`src/rtl/reg_file_sb.sv`:
```
`default_nettype none
// ============================================================================
// reg_file_sb : integer register file with write-to-read bypass and a
//               busy-bit scoreboard for long-latency writers
// Revision    : 1.0
// ============================================================================
module reg_file_sb #(
  parameter int NUM_REGS = 32,
  parameter int DATA_W   = 32,
  parameter bit BYPASS   = 1'b1,
  localparam int AW      = $clog2(NUM_REGS)
) (
  input  logic              clk,
  input  logic              rst,
  input  logic [DATA_W+AW:0] wb_in,
  input  logic [AW-1:0]     rs1_addr,
  input  logic [AW-1:0]     rs2_addr,
  input  logic              rs1_used,
  input  logic              rs2_used,
  input  logic              sb_set,
  input  logic [AW-1:0]     sb_rd,
  input  logic              flush,
  output logic [DATA_W-1:0] rs1_data,
  output logic [DATA_W-1:0] rs2_data,
  output logic              stall,
  output logic [AW:0]       busy_cnt
);

  logic [DATA_W-1:0] wb_data_w;
  logic [AW-1:0]     wb_rd_w;
  logic              wb_en_w;
  logic              wr_w;

  assign {wb_data_w, wb_rd_w, wb_en_w} = wb_in;
  assign wr_w = wb_en_w && (wb_rd_w != '0);

  logic [DATA_W-1:0] regs_q [NUM_REGS];

  always_ff @(posedge clk or posedge rst) begin
    if (rst) begin
      for (int i = 0; i < NUM_REGS; i++) regs_q[i] <= '0;
    end else if (wr_w) begin
      regs_q[wb_rd_w] <= wb_data_w;
    end
  end

  logic byp1_w;
  logic byp2_w;

  assign byp1_w = BYPASS && wr_w && (wb_rd_w == rs1_addr);
  assign byp2_w = BYPASS && wr_w && (wb_rd_w == rs2_addr);

  // Reset also masks the bypass path so the ports read zero while rst is high.
  assign rs1_data = (rst || rs1_addr == '0) ? '0 : (byp1_w ? wb_data_w : regs_q[rs1_addr]);
  assign rs2_data = (rst || rs2_addr == '0) ? '0 : (byp2_w ? wb_data_w : regs_q[rs2_addr]);

  logic [NUM_REGS-1:0] busy_q;
  logic [NUM_REGS-1:0] busy_d;
  logic [AW:0]         busy_cnt_q;
  logic [AW:0]         busy_cnt_d;

  // A new producer's set is applied after the retiring writer's clear so it wins.
  always_comb begin
    busy_d     = busy_q;
    busy_cnt_d = '0;
    if (flush) begin
      busy_d = '0;
    end else begin
      if (wr_w) busy_d[wb_rd_w] = 1'b0;
      if (sb_set && (sb_rd != '0)) busy_d[sb_rd] = 1'b1;
    end
    busy_d[0] = 1'b0;
    for (int i = 0; i < NUM_REGS; i++) begin
      busy_cnt_d = busy_cnt_d + (AW+1)'(busy_d[i]);
    end
  end

  always_ff @(posedge clk or posedge rst) begin
    if (rst) begin
      busy_q     <= '0;
      busy_cnt_q <= '0;
    end else begin
      busy_q     <= busy_d;
      busy_cnt_q <= busy_cnt_d;
    end
  end

  logic hz1_w;
  logic hz2_w;

  assign hz1_w = rs1_used && (rs1_addr != '0) && busy_q[rs1_addr] && !byp1_w;
  assign hz2_w = rs2_used && (rs2_addr != '0) && busy_q[rs2_addr] && !byp2_w;

  assign stall    = hz1_w | hz2_w;
  assign busy_cnt = busy_cnt_q;

endmodule
`default_nettype wire
```
`config.mk`:
```
export PLATFORM = asap7
export DESIGN_NAME = reg_file_sb
export DESIGN_NICKNAME = d
export VERILOG_FILES = /design/src/rtl/reg_file_sb.sv
export SDC_FILE = /design/constraint.sdc
export NUM_CORES = 2
export LEC_CHECK = 0
export ABC_AREA = 1
export BUFFER_PORTS_ARGS = -buffer_cell BUFx2_ASAP7_75t_R
export CORE_MARGIN = 1
export CORE_UTILIZATION = 55
export CORNER = BC
export CTS_BUF_LIST = BUFx4_ASAP7_75t_R BUFx8_ASAP7_75t_R BUFx16f_ASAP7_75t_R
export DETAILED_ROUTE_END_ITERATION = 8
export HOLD_SLACK_MARGIN = 10.0
export PLACE_DENSITY_LB_ADDON = 0.25
export SLEW_MARGIN = 40
export SYNTH_ARGS = -nofsm -noshare
export SYNTH_HDL_FRONTEND = slang
export SYNTH_SLANG_ARGS = --single-unit
export TNS_END_PERCENT = 1
```
`constraint.sdc`:
```
# times in ps, capacitances in fF
create_clock -name clk -period 7080 [get_ports clk]
set_input_delay 0 -clock clk [delete_from_list [all_inputs] [get_ports clk]]
set_output_delay 0 -clock clk [all_outputs]
set_load 1 [all_outputs]
```
Word-level counts from Yosys, hierarchy flattened --
Cells that the tools add are included. W data, S select, Z words.
Storage, ports and cells: flip-flop bits (word level) 1061, output and inout port bits 71, logic and storage cells 131
Cells by class: add/sub/neg operators 30, $lt $le $gt $ge 10, equality and inequality tests 2, mux-type cells 25, bitwise gates (word level) 7, reductions and logical operators 23
Operators by type and width (number):
- $bwmux W1024 | 1
- $mux W32 | 13
- $bmux W32 S5 | 2
- $demux W32 S5 | 1
- $add A6 B1 Y6 | 25
- $and A32 B32 Y32 | 1
- $not A32 Y32 | 1
- $or A32 B32 Y32 | 1
- $lt A5 B6 Y1 const B | 4
- $reduce_bool A5 Y1 | 4
- $ge A6 B6 Y1 const B | 3
- $not A5 Y6 | 3
- $logic_and A1 B1 Y1 | 13
- $bmux W1 S5 | 2
- $demux W1 S5 | 2
- $eq A5 B5 Y1 | 2
- $ge A5 B1 Y1 const B | 2
- $logic_not A5 Y1 | 2
- $add A5 B1 Y6 | 1
- $lt A6 B1 Y1 const B | 1
- $add A4 B1 Y5 | 1
- $add A3 B1 Y4 | 1
- $mux W1 | 4
- $add A2 B1 Y3 | 1
- 4 further kinds | 6

Logic depth before layout (Yosys ltp) --
depth in word-level cells 41, mapped depth 30, gate-level depth less buffers 28

Worst setup path before layout --
No wires, ideal clock.
path type input -> output, start point input rst, end point output rs2_data[14], arrival time 2505.2 ps, slack 4574.8 ps, cell stages on the path 5, buffers on the path 1, cell sequence INVx1 -> NAND2x1 -> BUFx2 -> AO21x1 -> AOI21x1
On the way: word-level cells in the longest chain between the ends 2
RTL lines:
- start: declaration | RTL line 14 | input logic rst,
- $logic_or A1 B1 Y1 | RTL line 55 | assign rs2_data = (rst || rs2_addr == '0) ? '0 : (byp2_w ? wb_data_w : regs_q[rs2_addr]);
- $mux W32 | RTL line 55
- end: declaration | RTL line 24 | output logic [DATA_W-1:0] rs2_data,
Every way passes these cells.

Worst setup path after layout --
start point input wb_in[1], end point register busy_cnt_q[3], in the netlist busy_cnt[3]
RTL lines:
- start: declaration | RTL line 15 | input logic [DATA_W+AW:0] wb_in,
- $lt A5 B6 Y1 (implied by the code) or $ge A5 B1 Y1 (tied branches) | RTL line 69 | if (wr_w) busy_d[wb_rd_w] = 1'b0;
- $logic_and A1 B1 Y1 (implied by the code) | RTL line 69
- $mux W1 (implied by the code) | RTL line 69
- $demux W1 S5 | RTL line 69
- $not A32 Y32 (no source line)
- $and A32 B32 Y32 (no source line)
- $mux W32 * | RTL line 69
- $mux W32 * | RTL line 66 | if (flush) begin
- $or A32 B32 Y32 (no source line)
- $mux W32 * | RTL line 70 | if (sb_set && (sb_rd != '0)) busy_d[sb_rd] = 1'b1;
- $mux W32 * | RTL line 66
- net busy_d[14] | RTL line 58 | logic [NUM_REGS-1:0] busy_d;
- $add A6 B1 Y6 * (18 in a row) | RTL line 74 | busy_cnt_d = busy_cnt_d + (AW+1)'(busy_d[i]);
- net busy_cnt_d[3] | RTL line 60 | logic [AW:0] busy_cnt_d;
- end signal: assignment | RTL line 84 | busy_cnt_q <= busy_cnt_d;
- end: declaration | RTL line 59 | logic [AW:0] busy_cnt_q;
The timed path passes the listed nets; every way through them passes the cells marked *. The select of a mux whose other input is x is not followed. A chain may end at the register's enable or synchronous reset.

==> out/results.tsv <==
metric	value	unit
clockBufferDepth	3	
cp.required	7149	ps
yosys.area.top_type	DFFASRHQNx1	
synth_flop_cell	DFFASRHQNx1	
syn2layout_area_growth	9.72	%
tns	0	ps
fin_area	1060	um^2
io_buffers	128	
drv_slew	0	
worstPathArrival	708	ps
post-route-util	60.8	%
clkSlewWorstSetupHoldPaths	15	ps
dieArea	1920	um^2
cp-start-kind	input port	
grt_first_pass_wirelength	44.1	mm
power_density	569	nW/um^2
use_m3	39.6	%
synth_cell_types	44	
pre_cts_slack	6418	ps
cts_buffers	54	
setup_viol	0	
synth_top_cell_area_share	40.5	%
antenna_cells	0	
cts.repair.resized	0	
worstMarginPinSlew	225	ps
synth_cells	7609	
place_congestion	0.608	
fmaxAchievable	1560	MHz
drt-wirelength-per-cell	3.46	um
synth_common_cells	AO21x1 (1609), INVx1 (1064), DFFASRHQNx1 (1028)	
max_stage_delay	80	ps
skew	4.14	ps
path_common_cell	INVx1	
outcome	finished, final reports clean	
initial_utilization	55.4	%
placed_area	993	um^2
synth-seq-cells	1028	
yosys_warnings	1	
grt_use_m4	6.68	%
timing.critical_path.slowest_stage_cell	NAND2x2	
avgSynthCellArea	0.126	um^2
hp-class	in2async	
m2_usage	43.1	%
async_reset_ff_share	100	%
route.detailed.drc	0	
dp_hpwl	17.4	mm
die_x	43.8	um
first_pass_iters	5	
io_pins	130	
fin_crit	639	ps
top_usage_layer	M2	
post-route-period-util	9.03	%
hold_violations	0	
ys_top_cells_by_area	DFFASRHQNx1 (40%), AO21x1 (15%), NOR2x1 (9.0%)	
cts-root-buf	BUFx8	
cts_htree_levels	2	
endpoint_kind	register	
core_area	1740	um^2
overflow	0	
dieHeight	43.8	um
p_leak	0.495	uW
cap_violations	0	
rsz0062_at_grt	no	
rows	154	
layout.nets	8730	
yosysMostFrequentCell	AO21x1	
layout_setup_ws	6441	ps
path_max_fanout	26	
slew_headroom	29.6	%
cts_tree	built	
grt_pass1_vias	68100	
grt_usage	19.1	%
grt_max_degree	128	
wl	31.4	mm
vdd_drop_max	0.308	mV
crit_type	in2reg	
clk_latency	88	ps
detail_route.vias_per_cell	8.88	
drive_above_1_share	20.8	%
netlist_area	962	um^2
seq_area_frac_synth	40.5	%
antenna_left	0	
initialDrtViolationCount	2748	
clkSinkCount	1028	
via_count	80600	
[cells by family after synthesis]
| group | count (synthesis) | share of synthesized area [%] |
|---|---|---|
| AOI/OAI and AO/OA | 3122 | 33.3 |
| xor gates and xnor gates | 14 | 0.233 |
| adders and majority gates | 24 | 0.501 |
| buffers and inverters | 1793 | 10.4 |
| DFF | 1028 | 40.5 |
| other | 2 | 0.00909 |
| and+or+nand+nor | 1626 | 15.0 |
[final timing paths]
| path | slack, ps | cells after the start | to | startpoint |
|---|---|---|---|---|
| min | 11 | 6 | regs_q[933] | rst |
| min in group clk | 18 | 8 | regs_q[914] | wb_in[24] |
| max in group asynchronous | 6785 | 10 | regs_q[607] | rst |
| max reg2reg | 6544 | 20 | busy_cnt[3] | busy_q[2] |
| min reg2reg | 50 | 2 | regs_q[765] | regs_q[765] |
| max | 6441 | 29 | busy_cnt[3] | wb_in[1] |
[flip-flops by register name, indices dropped and copies added, names as in the netlist]
register / cells
busy_q: 31
regs_q: 992
busy_cnt: 5
[where the power goes]
part           switching [uW]  total [uW]  leakage (uW)  internal [uW]
sequential               19.1         244         0.114            225
clock                    82.3         164        0.0213           81.9
combinational             105         193         0.361           87.1
total                     207         601         0.495            394
[per-stage QoR]
stage               cells  hold WS [ps]  power (uW)
detailed placement   8555          20.0         427
CTS                  9038          10.4         594
global route         9080          11.0         613
floorplan            8636         -3.35         413
finish               9080          11.4         601
global placement     8540          19.7         425
[timing repair]
item | in CTS | in global routing
endpoints found under the hold margin | 1152 | 0
hold buffers | 381 | 0
setup buffers | 0 | 0
[cells in the final DEF (no fill, tap or decap), drive strengths merged]
| master | instances |
|---|---|
| OAI22 | 1 |
| OR3 | 158 |
| OA31 | 5 |
| AND4 | 2 |
| OR5 | 30 |
| TIELO | 1 |
| OR2 | 5 |
| XNOR2 | 6 |
| AND2 | 65 |
| INV | 1102 |
| NAND3 | 2 |
| AO221 | 162 |
| NOR2 | 991 |
| XOR2 | 8 |
| AO21 | 1609 |
| NAND2 | 303 |
| AOI211 | 5 |
| MAJ | 1 |
| AND5 | 2 |
| AOI221 | 63 |
| TIEHI | 1028 |
| OR4 | 3 |
| AOI22 | 7 |
| DFFASRHQN | 1028 |
| AND3 | 60 |
| NOR3 | 5 |
| OA211 | 156 |
| OA21 | 693 |
| BUF | 749 |
| AOI21 | 151 |
| OAI21 | 43 |
| AO22 | 156 |
| FA | 23 |
| AO32 | 71 |
[per-layer routing]
metal	share of wire [%]	routed length (um)
M2	27	8480
M3	49	15400
M4	20	6400
M5	3.5	1090
M6	0.054	17
M7	0.054	17
[cell type report]
| class | instances | area, um^2 |
|---|---|---|
| sequential | 1028 | 390 |
| tap | 386 | 11.3 |
| timing repair buffer | 675 | 65.8 |
| clock inverter | 28 | 2.11 |
| multi-input combinational | 4786 | 474 |
| clock buffer | 74 | 20.1 |
| inverter | 1074 | 47.7 |
| fill | 9175 | 682 |
| tie | 1029 | 45.0 |
[critical path: cells and delay by family]
family / cells / cell delay [ps]
fa+ha+maj: 8 / 284
buf+inv: 15 / 252
simple gates: 4 / 121
compound gates: 2 / 38
Note: power is estimated with default switching activity, not from simulation.
